**config.mk**
```make
export PLATFORM = asap7
export DESIGN_NAME = rf_write_sequencer
export DESIGN_NICKNAME = d
export VERILOG_FILES = /design/src/rtl/rf_write_sequencer.sv
export SDC_FILE = /design/constraint.sdc
export NUM_CORES = 1
export LEC_CHECK = 0
export ABC_AREA = 1
export BUFFER_PORTS_ARGS = -buffer_cell BUFx2_ASAP7_75t_R
export CORE_ASPECT_RATIO = 0.8
export CORE_UTILIZATION = 31
export CORNER = BC
export DETAILED_ROUTE_END_ITERATION = 10
export GPL_ROUTABILITY_DRIVEN = 0
export HOLD_SLACK_MARGIN = 5.0
export PLACE_DENSITY = 0.53
export SETUP_SLACK_MARGIN = 10.0
export SYNTH_ARGS = -nofsm -noshare
export SYNTH_HDL_FRONTEND = slang
export SYNTH_SLANG_ARGS = --single-unit
```
**constraint.sdc**
```tcl
# times in ps, capacitances in fF
create_clock -name i_clk -period 362 [get_ports i_clk]
set_input_delay 0 -clock i_clk [delete_from_list [all_inputs] [get_ports i_clk]]
set_output_delay 0 -clock i_clk [all_outputs]
set_load 2 [all_outputs]
```
**src/rtl/rf_write_sequencer.sv**
```systemverilog
// Register-file write sequencer: arbitrates two writeback channels into a small FIFO and
// issues one registered register-file write per cycle, exporting a per-register pending vector.
module rf_write_sequencer #(
  parameter int unsigned DEPTH = 4,
  parameter int unsigned AW    = 5,
  parameter int unsigned DW    = 32
) (
  input  logic                   i_clk,
  input  logic                   i_reset,
  input  logic                   i_a_valid,
  output logic                   o_a_ready,
  input  logic [AW-1:0]          i_a_addr,
  input  logic [DW-1:0]          i_a_data,
  input  logic                   i_b_valid,
  output logic                   o_b_ready,
  input  logic [AW-1:0]          i_b_addr,
  input  logic [DW-1:0]          i_b_data,
  output logic                   o_rf_we,
  output logic [AW-1:0]          o_rf_waddr,
  output logic [DW-1:0]          o_rf_wdata,
  output logic [31:0]            o_pending,
  output logic [$clog2(DEPTH):0] o_count,
  output logic                   o_full,
  output logic                   o_empty
);

  localparam int unsigned PW = $clog2(DEPTH);
  localparam int unsigned CW = PW + 1;

  logic [AW-1:0] r_addr [DEPTH];
  logic [DW-1:0] r_data [DEPTH];
  logic [PW-1:0] r_wr_ptr;
  logic [PW-1:0] r_rd_ptr;
  logic [CW-1:0] r_count;
  logic          r_rr_last_b;
  logic          r_rf_we;
  logic [AW-1:0] r_rf_waddr;
  logic [DW-1:0] r_rf_wdata;

  logic          w_full;
  logic          w_empty;
  logic          w_both;
  logic          w_a_ready;
  logic          w_b_ready;
  logic          w_grant_a;
  logic          w_grant_b;
  logic [AW-1:0] w_in_addr;
  logic [DW-1:0] w_in_data;
  logic          w_push;
  logic          w_pop;
  logic [PW-1:0] w_off;
  logic [31:0]   w_pending;

  assign w_full  = (r_count == CW'(DEPTH));
  assign w_empty = (r_count == '0);
  assign w_both  = i_a_valid && i_b_valid;

  // On contention the channel not granted last wins; an idle channel still sees ready.
  assign w_a_ready = !w_full && !(w_both && !r_rr_last_b);
  assign w_b_ready = !w_full && !(w_both && r_rr_last_b);
  assign w_grant_a = i_a_valid && w_a_ready;
  assign w_grant_b = i_b_valid && w_b_ready;

  assign w_in_addr = w_grant_a ? i_a_addr : i_b_addr;
  assign w_in_data = w_grant_a ? i_a_data : i_b_data;
  // Writes to r0 complete the handshake but are dropped.
  assign w_push    = (w_grant_a || w_grant_b) && (w_in_addr != '0);
  assign w_pop     = !w_empty;

  always_ff @(posedge i_clk or posedge i_reset) begin
    if (i_reset) begin
      r_wr_ptr    <= '0;
      r_rd_ptr    <= '0;
      r_count     <= '0;
      r_rr_last_b <= 1'b1;
      r_rf_we     <= 1'b0;
      r_rf_waddr  <= '0;
      r_rf_wdata  <= '0;
    end else begin
      if (w_push) r_wr_ptr <= r_wr_ptr + 1'b1;
      if (w_pop)  r_rd_ptr <= r_rd_ptr + 1'b1;
      r_count <= r_count + CW'(w_push) - CW'(w_pop);
      if (w_grant_a) begin
        r_rr_last_b <= 1'b0;
      end else if (w_grant_b) begin
        r_rr_last_b <= 1'b1;
      end
      r_rf_we <= w_pop;
      if (w_pop) begin
        r_rf_waddr <= r_addr[r_rd_ptr];
        r_rf_wdata <= r_data[r_rd_ptr];
      end
    end
  end

  // Payload storage needs no reset; validity is tracked by the pointers and count.
  always_ff @(posedge i_clk) begin
    if (w_push) begin
      r_addr[r_wr_ptr] <= w_in_addr;
      r_data[r_wr_ptr] <= w_in_data;
    end
  end

  always_comb begin
    w_pending = '0;
    w_off     = '0;
    for (int i = 0; i < DEPTH; i++) begin
      w_off = PW'(i) - r_rd_ptr;
      if ({1'b0, w_off} < r_count) w_pending[r_addr[i]] = 1'b1;
    end
    if (r_rf_we) w_pending[r_rf_waddr] = 1'b1;
    w_pending[0] = 1'b0;
  end

  assign o_a_ready  = w_a_ready;
  assign o_b_ready  = w_b_ready;
  assign o_rf_we    = r_rf_we;
  assign o_rf_waddr = r_rf_waddr;
  assign o_rf_wdata = r_rf_wdata;
  assign o_pending  = w_pending;
  assign o_count    = r_count;
  assign o_full     = w_full;
  assign o_empty    = w_empty;

endmodule

```
## Yosys cells after proc, flatten, opt, wreduce, memory -nomap -nowiden

Memory sizes are Yosys's and may differ from the RTL's. A register that Yosys moved wholly into a read port is not among the register bits.
Index checks and enable logic that the tools add are counted.

- RAM bits: 148
- Flip-flop bits (word level): 9
- Memories kept: 2
- Word-level logic and storage cells: 79
- Input port bits: 78
- Output and inout port bits: 77

Memories:

| memory | depth | bits a word | rd ports | clocked after Yosys merged registers in | write ports | RTL line | RTL |
|---|---|---|---|---|---|---|---|
| r_data | 4 | 32 | 1 | 1 | 1 | 31 | `logic [DW-1:0] r_data [DEPTH];` |
| r_addr | 4 | 5 | 5 | 1 | 1 | 30 | `logic [AW-1:0] r_addr [DEPTH];` |

- $lt $le $gt $ge: 14
- $add $sub $neg: 8
- Bitwise operators: 4
- Reductions and logical operators: 24
- Equality and inequality tests: 1
- Multiplexer cells: 21

Operators by type and width:

| operator | count |
|---|---|
| $mux 32 | 6 |
| $or 32x32->32 | 4 |
| $lt 5x6->1 const B | 5 |
| $demux 1 s5 | 5 |
| $ge 5x1->1 const B | 5 |
| $logic_and 1x1->1 | 13 |
| $lt 2x3->1 | 4 |
| $mux 1 | 9 |
| $logic_not 1->1 | 7 |
| $mux 5 | 1 |
| $reduce_bool 5->1 | 1 |
| $add 2x1->2 const B | 2 |
| $sub 1x2->2 const A | 2 |
| $sub 2x2->2 const A | 2 |
| $add 3x1->3 | 1 |
| $eq 3x3->1 const B | 1 |
| $logic_not 3->1 | 1 |
| $sub 3x1->3 | 1 |
| $reduce_bool 2->1 | 1 |
| $logic_or 1x1->1 | 1 |

## Logic depth before layout (Yosys ltp)

Gate-level depths: netlist of run 1.
An unclocked memory read counts as a cell.

- Word-level depth: 14
- Mapped depth: 14
- Gate-level depth less buffers: 11

## Least setup slack after synthesis of run 1

No wires, ideal clock.

- Path kind: register to register
- Start point: reg r_count[1], in the netlist o_count[1]
- End point: mem r_data[0][25]
- Setup slack: 86.0 ps
- Cell stages (with the launch flop): 14
- Setup time: 15.1 ps
- Arrival time: 260.9 ps
- Clock period less this slack: 276.0 ps
- Path buffers: 2
- Data required time: 346.9 ps
- Path through: DFFASRHQNx1 > NAND2x2 > NOR2x2 > NOR2x2 > AO21x1 > NAND2x2 > NAND2x1 > INVx2 > AOI21x1 > BUFx6f > NAND2x2 > BUFx12f > NAND2x2 > OAI21x1

- Word-level cells in the longest chain between the ends: 9
- Elaborated cells on any way between the ends: 13
- Those cells by class: eq/ne: 1; mux: 4; reduce/logical: 8

RTL lines:

| element | RTL line | RTL |
|---|---|---|
| start, declared | 34 | `logic [CW-1:0] r_count;` |
| start signal, assigned | 82 | `r_count <= r_count + CW'(w_push) - CW'(w_pop);` |
| $eq 3x3->1 * | 54 | `assign w_full = (r_count == CW'(DEPTH));` |
| named net o_full | 23 | `output logic o_full,` |
| $logic_not 1->1 * | 59 | `assign w_a_ready = !w_full && !(w_both && !r_rr_last_b);` |
| $logic_and 1x1->1 * | 59 |  |
| named net o_a_ready | 11 | `output logic o_a_ready,` |
| $logic_and 1x1->1 * | 61 | `assign w_grant_a = i_a_valid && w_a_ready;` |
| $mux 5 | 64 | `assign w_in_addr = w_grant_a ? i_a_addr : i_b_addr;` |
| $reduce_bool 5->1 | 67 | `assign w_push = (w_grant_a \|\| w_grant_b) && (w_in_addr != '0);` |
| $logic_and 1x1->1 | 67 |  |
| $mux 1 | 98 | `if (w_push) begin` |
| $mux 1 (implied by the code) | 100 | `r_data[r_wr_ptr] <= w_in_data;` |
| end, declared | 31 |  |

Mark *: on every way through the listed nets, which the timed path passes. The rest lies on a longest branch.

## Final worst setup path of run 1

- Start point: reg r_count[1], in the netlist o_count[1]
- End point: mem r_addr[2][0]

- Word-level cells in the longest chain between the ends: 9
- Elaborated cells on any way between the ends: 12
- Those cells by class: eq/ne: 1; mux: 3; reduce/logical: 8

RTL lines:

| element | RTL line | RTL |
|---|---|---|
| $eq 3x3->1 * | 54 |  |
| $logic_not 1->1 * | 59, 60 |  |
| $logic_and 1x1->1 | 59 |  |
| $logic_and 1x1->1 | 61 |  |
| $mux 5 | 64 |  |
| $reduce_bool 5->1 | 67 |  |
| $logic_and 1x1->1 | 67 |  |
| $mux 1 | 98 |  |
| $mux 1 (implied by the code) | 99 | `r_addr[r_wr_ptr] <= w_in_addr;` |
| end, declared | 30 |  |

Mark *: on every way between the ends. The rest lies on a longest branch, timed or not.

==> impl_metrics.ini, run 1 <==
[worst_setup_path]
reg2reg_from = o_count[1]
ff2ff_setup_slack_ps = 30
crit_chain = NAND2x2 > NOR2x2 > NOR2x2 > AO21x1 > BUFx2 > NAND2x2 > NAND2x1 > INVx2 > AOI21x1 > NAND2x2 > BUFx3 > NAND2x1 > OAI21x1 > BUFx2
rr_worst_depth = 14
cp_max_fo = 14
crit_arrival_ps = 386
cp_top_family = simple AND/OR/NAND/NOR gates
worstPathRequired_ps = 415
slowest_stage = DFFASRHQNx1
slowest_delay_ps = 55
critPathKind = reg2reg
rr_endpoint = r_addr[2][0]
critPathMostFrequentCell = NAND2x2
endpoint_kind = flop
crit_buf_inv = 4
crit_start = o_count[1]
crit_path_start_kind = flop

[placement]
hpwl_mm = 3.244
post-place-ws_ps = 47.87
place_inst = 1724
portBuffers = 153

[cts]
cts_sinks = 194
clk_path_buf_depth = 2
cts_htree_levels = 4
clkLatencyLatePin_ps = 64
clk_pin_slew_ps = 12
cts_tree = built
cts_resized = 0
cts_inserted_buffers = 17
cts_root_buf = BUFx8

[timing]
slew_viol_final = 0
fin_skew_ps = 8.865
finalCritPeriodShare_pct = 91.82
timing.slew.headroom_pct = 50.68
final-hold-violation-count = 0
period_needed_ps = 332.4
max_freq_mhz = 3009
fin_ws_ps = 29.61
setup_viol = 0
worst_pin_slew_ps = 157.8
rsz0062_at_grt = no
fin_setup_tns_ps = 0

[hold_path]
hold_class = in2reg
min_to = r_data[0][24]
min_path_cells = 7
worstHoldStart = i_b_data[24]

[route]
firstDrtPassIters = 6
m2_length_mm = 2.028
wl_m4_microns = 399
viasPerCell = 6.916
drt_iter0_drc = 287
drc = 0
routed_wl_mm = 4.761
dr_wl_m3_mm = 2.225
drtAntennaViolNets = 0
dr_total_vias = 14240
wl_per_cell_microns = 2.312

[layout]
layout_commonest_cell = BUFx2
syn_to_final_growth_pct = 23.97
drive_above_1_share_pct = 38.15
final_cell_mix = 456 x BUFx2, 251 x INVx1, 185 x NAND2x1
final_cells = 2059
num-fill-cells = 2791
diodes = 0
nets = 1926
fin_util_pct = 38.70

[global_route]
grt_pass1_vias = 13150
grt-ovfl-total = 0
m3_usage_pct = 16.55
use_m4_pct = 2.298
grt_pass1_wl_mm = 7.223
grtUsagem2_pct = 20.91
grt_max_degree = 63
grtUsageTotal_pct = 8.469
grt-busiest-layer = M2

[synthesis]
netlist_instances = 1389
yosysWarnings = 1
yosysSeqAreaShare_pct = 33.98
syn_area_per_cell_sq_um = 0.1284
syn_area_sq_um = 178.3
synth.distinct_cells = 32
synth_seq_cells = 194

[power]
leakage_nw = 126.3
internal_power_mw = 3.215
p_sw_share_pct = 43.42
clockPowerShare_pct = 15.4
peakVddDrop_mv = 9.957
power_density_nw_per_um2 = 25700
switching_power_mw = 2.467
power_frac_comb_pct = 54.4
power_frac_seq_pct = 30.2

[flow_run]
maxCapViolCount = 0

[floorplanning]
floorplan.rows = 79
core_area_sq_um = 571.3
start_util_pct = 31.22
boundaryPins = 155
die_w_microns = 28.82
die_area_sq_um = 675.8
die_h_microns = 23.45

[run_status]
status = finished, final reports clean
per-layer routing:
layer | part of all wire, % | vias up
M1 | - | 5481
M2 | 43 | 7902
M3 | 47 | 734
M4 | 8.4 | 124
M5 | 2.2 | 0
M6 | 0 | 0
M7 | 0 | -
state kept, by name (all words and copies together), names as in the netlist:
register     cells
r_rr_last_b      1
r_data         128
r_rd_ptr         2
r_addr          20
o_rf_waddr       5
o_rf_wdata      32
o_count          3
o_rf_we          1
r_wr_ptr         2
power by group through the flow:
| stage | clock network, mW | logic, mW | registers [mW] |
|---|---|---|---|
| 2_1_floorplan | 0 | 2.59 | 1.70 |
| 3_3_place_gp | 0 | 2.90 | 1.74 |
| 3_5_place_dp | 0 | 2.92 | 1.74 |
| 4_1_cts | 0.883 | 3.09 | 1.72 |
| 5_1_grt | 0.910 | 3.24 | 1.74 |
| 6_report | 0.875 | 3.09 | 1.72 |
tightest hold or removal path, delay by kind of cell:
family,cells,cell delay [ps]
buffers and inverters,4,51
AOI/OAI and AO/OA,2,21
and+or+nand+nor,1,7
area by class of cell:
cell class	instances	area (sq um)	area share, %
Tie cell	47	2.056	0.9298
Inverter	254	11.17	5.051
Tap cell	198	5.774	2.611
Sequential cell	194	60.59	27.41
Multi-Input combinational cell	846	96.78	43.77
Timing Repair Buffer	488	36.68	16.59
Clock buffer	19	5.774	2.611
Clock inverter	13	2.260	1.022
how the worst max path moves through the flow:
stage	endpoint	slack, ps	cells past startpoint
2_1_floorplan	r_data[0][25]	86	13
6_report	r_addr[2][0]	30	14
4_1_cts	o_pending[11]	31	8
5_1_grt	r_addr[2][0]	16	14
3_3_place_gp	r_addr[2][0]	53	12
3_5_place_dp	r_addr[2][0]	48	12
what timing repair did:
action | in CTS | in global routing
endpoints found under the setup margin | 0 | 0
hold buffers | 303 | 0
hold endpoints to repair | 175 | 0
setup buffers | 0 | 0
stage by stage:
| step | cell area (sq um) | hold slack, ps | power, mW |
|---|---|---|---|
| 6_report | 221.1 | 6.586 | 5.682 |
| 5_1_grt | 221.1 | 6.545 | 5.882 |
| 4_1_cts | 221.1 | 5.029 | 5.692 |
| 3_5_place_dp | 191.0 | 30.43 | 4.659 |
| 3_3_place_gp | 191.0 | 29.80 | 4.641 |
| 2_1_floorplan | 180.3 | 17.71 | 4.290 |
Yosys cell counts:
master | n | area, sq um
NOR2x1 | 28 | 2.449
BUFx4f | 1 | 0.1166
OA211x2 | 24 | 2.799
BUFx6f | 12 | 1.750
NOR2x2 | 3 | 0.4374
OA21x2 | 60 | 6.124
AOI221x1 | 2 | 0.4082
AND3x1 | 63 | 5.511
DFFHQNx1 | 148 | 43.16
OA22x2 | 37 | 5.395
AO22x1 | 21 | 2.756
BUFx12f | 11 | 2.887
AOI21x1 | 15 | 1.750
OAI22x1 | 1 | 0.1458
NAND2x1 | 186 | 16.27
AO21x1 | 32 | 2.799
INVx2 | 1 | 0.05832
OR4x1 | 6 | 0.6124
INVx1 | 253 | 11.07
NAND2x2 | 43 | 6.269
XOR2x2 | 5 | 0.8019
BUFx3 | 2 | 0.1750
BUFx2 | 67 | 4.884
DFFASRHQNx1 | 46 | 17.44
NAND3x1 | 76 | 12.19
AO221x1 | 36 | 5.249
AND2x2 | 14 | 1.225
TIELOx1 | 1 | 0.04374
OAI21x1 | 154 | 17.96
TIEHIx1 | 1 | 0.04374
AOI22x1 | 31 | 4.520
AO32x1 | 9 | 1.050
logic make-up (layout without fill, tap and decap cells):
kind of cell	Yosys count	in the layout	share of synthesized area [%]
compound gates	422	422	28.57
xor+xnor	5	5	0.4496
buf+inv	347	774	11.74
flops	194	194	33.98
other cells	2	47	0.04905
simple gates	419	419	25.21
Power figures use the tool's default switching activity.
==> run 2, diff against run 1 <==
==> constraint.sdc (replaced) <==
# times in ps, capacitances in fF
create_clock -name i_clk -period 365 [get_ports i_clk]
set_input_delay 0 -clock i_clk [delete_from_list [all_inputs] [get_ports i_clk]]
set_output_delay 0 -clock i_clk [all_outputs]
set_load 2 [all_outputs]
==> run 2 against run 1 <==
First-iteration DRC count increased by 10%. Critical endpoint is now r_data[2][4]. Cell area up 0.31%. Sequential share of layout area down 0.085 points. Critical path depth grew 1. Highest routed layer unchanged. Maximum frequency shrank 1.3%.
==> impl_metrics.ini, run 2 (synthesis results as in run 1) <==
[global_route]
m3_usage_pct = 16.40
grt_pass1_wl_mm = 7.228
grt-busiest-layer = M2
grt-ovfl-total = 0
grt_max_degree = 63
grtUsagem2_pct = 21.13
grt_pass1_vias = 12980
use_m4_pct = 2.434
grtUsageTotal_pct = 8.493

[power]
power_frac_seq_pct = 30.0
power_frac_comb_pct = 54.3
power_density_nw_per_um2 = 25590
internal_power_mw = 3.229
p_sw_share_pct = 43.11
leakage_nw = 127.5
switching_power_mw = 2.447
clockPowerShare_pct = 15.7
peakVddDrop_mv = 8.447

[floorplanning]
die_w_microns = 28.82
floorplan.rows = 79
core_area_sq_um = 571.3
start_util_pct = 31.22
die_h_microns = 23.45
boundaryPins = 155
die_area_sq_um = 675.8

[layout]
drive_above_1_share_pct = 38.08
nets = 1924
diodes = 0
syn_to_final_growth_pct = 24.35
top_register = r_data
fin_area_sq_um = 221.8
layout_commonest_cell = BUFx2
largest_register_ffs = 128
final_cells = 2057
final_cell_mix = 453 x BUFx2, 251 x INVx1, 185 x NAND2x1
num-fill-cells = 2855

[worst_setup_path]
rr_endpoint = r_data[2][4]
slowest_stage = DFFASRHQNx1
critPathMostFrequentCell = NAND2x2
cp_top_family = simple AND/OR/NAND/NOR gates
critPathKind = reg2reg
worstPathRequired_ps = 420
reg2reg_from = o_count[0]
crit_chain = NAND2x2 > NOR2x2 > NOR2x2 > AO21x1 > BUFx2 > NAND2x2 > NAND2x1 > INVx2 > AOI21x1 > BUFx3 > NAND2x2 > BUFx6f > NAND2x1 > OAI21x1 > BUFx2
crit_arrival_ps = 392
slowest_delay_ps = 54
crit_path_start_kind = flop
crit_buf_inv = 5
ff2ff_setup_slack_ps = 28
rr_worst_depth = 15
cp_max_fo = 39
endpoint_kind = flop

[cts]
cts_tree = built
cts_sinks = 194
cts_resized = 0
cts_root_buf = BUFx8
cts_inserted_buffers = 17
cts_htree_levels = 4
clk_path_buf_depth = 2
clk_pin_slew_ps = 12
clkLatencyLatePin_ps = 62

[route]
drc = 0
viasPerCell = 6.914
drtAntennaViolNets = 0
wl_per_cell_microns = 2.328
dr_total_vias = 14220
firstDrtPassIters = 4
routed_wl_mm = 4.788
drt_iter0_drc = 317

[placement]
hpwl_mm = 3.188
dpl-instance-area_sq_um = 191.6
place_inst = 1724
post-place-ws_ps = 43.30
portBuffers = 153

[timing]
slew_viol_final = 0
setup_viol = 0
max_freq_mhz = 2969
worst_pin_slew_ps = 152.8
rsz0062_at_grt = no
fin_ws_ps = 28.14
whs_ps = 6.558
fin_skew_ps = 4.672
fin_setup_tns_ps = 0
final-hold-violation-count = 0
finalCritPeriodShare_pct = 92.29
period_needed_ps = 336.9
timing.slew.headroom_pct = 52.24

[flow_run]
maxCapViolCount = 0

[run_status]
status = finished, final reports clean

[hold_path]
min_path_cells = 6
worstHoldStart = i_a_addr[4]
hold_class = in2reg
min_to = r_addr[0][4]
-- run 2: power by group through the flow --
stage | Sequential, mW | Clock (mW) | Combinational (mW)
6_report | 1.70 | 0.889 | 3.08
5_1_grt | 1.72 | 0.926 | 3.23
4_1_cts | 1.71 | 0.899 | 3.09
3_5_place_dp | 1.73 | 0 | 2.91
3_3_place_gp | 1.73 | 0 | 2.90
2_1_floorplan | 1.69 | 0 | 2.57
-- run 2: layout make-up --
cell class	count	area (sq um)	share of cell area (%)
well taps	198	5.774	2.603
repair buffers	486	37.14	16.74
clock inverters	12	2.172	0.9796
flip-flops and latches	194	60.59	27.32
inverters	254	11.17	5.036
clock buffers	20	6.094	2.748
tie cells	47	2.056	0.9270
multi-input cells	846	96.78	43.64
-- run 2: worst max-delay path by stage --
stage	from	endpoint	slack, ps	cells after the start
after CTS	o_count[1]	r_data[2][4]	27	15
after floorplan	o_count[1]	r_data[0][25]	89	13
after global placement	o_count[1]	r_data[2][4]	48	13
after detailed placement	o_count[1]	r_data[2][8]	43	13
after global routing	o_count[0]	r_data[2][8]	14	15
final	o_count[0]	r_data[2][4]	28	15
-- run 2: metrics by stage --
step	utilization [%]	power, mW
finish	38.82	5.676
global route	38.82	5.877
CTS	38.80	5.691
detailed placement	33.53	4.645
global placement	33.53	4.626
floorplan	-	4.255
-- run 2: tightest hold or removal path, cell delays in order --
cell	delay [ps]
BUFx2	10
BUFx2	12
OR4x1	14
NAND2x2	7
BUFx2	16
OAI21x1	9
-- run 2: per-layer routing --
layer / vias up / routed length [microns]
M3: 723 / 2232
M6: 0 / 0
M2: 7900 / 2056
M1: 5477 / -
M5: 0 / 113
M4: 122 / 386
M7: - / 0
-- run 2: what timing repair did --
| action | CTS | global route |
|---|---|---|
| setup buffers | 0 | 1 |
| setup endpoints to repair | 0 | 1 |
| endpoints found under the hold margin | 179 | 0 |
| hold buffers | 300 | 0 |
==> run 3, diff against run 2 <==
--- a/config.mk
+++ b/config.mk
@@ -14,6 +14,7 @@
 export GPL_ROUTABILITY_DRIVEN = 0
 export HOLD_SLACK_MARGIN = 5.0
 export PLACE_DENSITY = 0.53
+export RECOVER_POWER = 25
 export SETUP_SLACK_MARGIN = 10.0
 export SYNTH_ARGS = -nofsm -noshare
 export SYNTH_HDL_FRONTEND = slang
==> run 3 against run 2 <==
Non-clock buffer count is the same. Global-route usage is the same. Final cell count is the same. Sequential power is essentially flat. Critical endpoint is now o_pending[1]. Total power is essentially flat. Wire length is essentially flat. Core utilization is essentially flat. Critical path depth shrank 7.
==> impl_metrics.ini, run 3 (synthesis results as in run 1) <==
[run_status]
status = finished, final reports clean

[route]
wl_m4_microns = 372
firstDrtPassIters = 4
dr_total_vias = 14230
drt_iter0_drc = 270
m2_length_mm = 2.072
drtAntennaViolNets = 0
drc = 0
viasPerCell = 6.919
wl_per_cell_microns = 2.330
dr_wl_m3_mm = 2.235
routed_wl_mm = 4.792

[worst_setup_path]
critPathKind = reg2out
crit_path_start_kind = flop
cp_max_fo = 16
endpoint_kind = output pin
rr_endpoint = r_data[3][8]
ff2ff_setup_slack_ps = 28
crit_arrival_ps = 337
rr_worst_depth = 14
reg2reg_from = o_count[0]
worstPathRequired_ps = 365

[timing]
rsz0062_at_grt = no
setup_viol = 0
final-hold-violation-count = 0
slew_viol_final = 0
period_needed_ps = 337.0
fin_setup_tns_ps = 0
max_freq_mhz = 2968
timing.slew.headroom_pct = 49.60
finalCritPeriodShare_pct = 92.32
fin_skew_ps = 4.658
worst_pin_slew_ps = 161.3

[floorplanning]
start_util_pct = 31.22
die_w_microns = 28.82
boundaryPins = 155
die_h_microns = 23.45
die_area_sq_um = 675.8
core_area_sq_um = 571.3
floorplan.rows = 79

[placement]
place_inst = 1724
portBuffers = 153
hpwl_mm = 3.188

[layout]
drive_above_1_share_pct = 38.03
final_cells = 2057
largest_register_ffs = 128
nets = 1924
layout_commonest_cell = BUFx2
top_register = r_data
diodes = 0
final_cell_mix = 455 x BUFx2, 252 x INVx1, 185 x NAND2x1
num-fill-cells = 2857
syn_to_final_growth_pct = 24.33

[cts]
clk_path_buf_depth = 2
cts_tree = built
clk_pin_slew_ps = 12
cts_root_buf = BUFx8
cts_htree_levels = 4
clkLatencyLatePin_ps = 62
cts_inserted_buffers = 17
cts_sinks = 194

[global_route]
grt-ovfl-total = 0
grt_pass1_vias = 12980
grt_pass1_wl_mm = 7.228
grt_max_degree = 63
grtUsageTotal_pct = 8.493

[hold_path]
min_to = r_addr[0][4]
worstHoldStart = i_a_addr[4]
hold_class = in2reg
min_path_cells = 6

[power]
peakVddDrop_mv = 8.440
leakage_nw = 127.4
power_density_nw_per_um2 = 25600
switching_power_mw = 2.446
p_sw_share_pct = 43.10
clockPowerShare_pct = 15.6
power_frac_seq_pct = 30.0
power_frac_comb_pct = 54.3
internal_power_mw = 3.229

[flow_run]
maxCapViolCount = 0
## run 3: layout make-up
| cell class | count | area [sq um] | share of cell area, % |
|---|---|---|---|
| clock buffer | 20 | 6.094 | 2.749 |
| clock inverter | 12 | 2.172 | 0.9797 |
| inverter | 254 | 11.15 | 5.030 |
| multi-input combinational | 846 | 96.78 | 43.65 |
| sequential | 194 | 60.59 | 27.33 |
| tap | 198 | 5.774 | 2.604 |
| tie | 47 | 2.056 | 0.9271 |
| timing repair buffer | 486 | 37.11 | 16.73 |
## run 3: what timing repair did
action,in CTS,in global routing
endpoints found under the hold margin,179,0
gates resized for setup,0,0
hold buffers,300,0
setup endpoints to repair,0,1
setup buffers,0,1
## run 3: worst max-delay path: stages, from the launching register on
cell and delay [ps]:
DFFASRHQNx1 54, INVx1 51, NAND2x1 16, AO32x1 29, NAND2x1 17, AND3x1 53
AOI22x1 16, NAND2x1 15, BUFx2 17
## run 3: how the worst max path moves through the flow
stage / startpoint / end / slack (ps) / cells past startpoint
2_1_floorplan: o_count[1] / r_data[0][25] / 89 / 13
3_5_place_dp: o_count[1] / r_data[2][8] / 43 / 13
4_1_cts: o_count[1] / r_data[2][4] / 27 / 15
5_1_grt: o_count[0] / r_data[2][8] / 14 / 15
6_report: r_rd_ptr[1] / o_pending[1] / 28 / 8
3_3_place_gp: o_count[1] / r_data[2][4] / 48 / 13
## run 3: power by group through the flow
stage	clock network [mW]	logic [mW]	registers, mW
after floorplan	0	2.57	1.69
final	0.887	3.08	1.70
after global routing	0.926	3.23	1.72
after CTS	0.899	3.09	1.71
after detailed placement	0	2.91	1.73
after global placement	0	2.90	1.73
## run 3: per-layer routing
layer / up-vias / part of all wire [%] / GRT usage [%]
M5: 0 / 2.3 / 1.494
M3: 696 / 47 / 16.40
M7: - / 0 / 0
M6: 0 / 0 / 0
M4: 125 / 7.8 / 2.434
M2: 7934 / 43 / 21.13
M1: 5477 / - / -
## run 3: through the flow
step	worst slack, ps	hold WS [ps]	util [%]	total power, mW	area (sq um)
global route	14.40	5.805	38.81	5.877	221.7
detailed placement	43.30	31.21	33.53	4.645	191.6
floorplan	89.01	17.71	-	4.255	180.3
global placement	47.91	31.44	33.53	4.626	191.6
finish	28.04	6.543	38.81	5.676	221.7
CTS	27.50	5.039	38.80	5.691	221.7
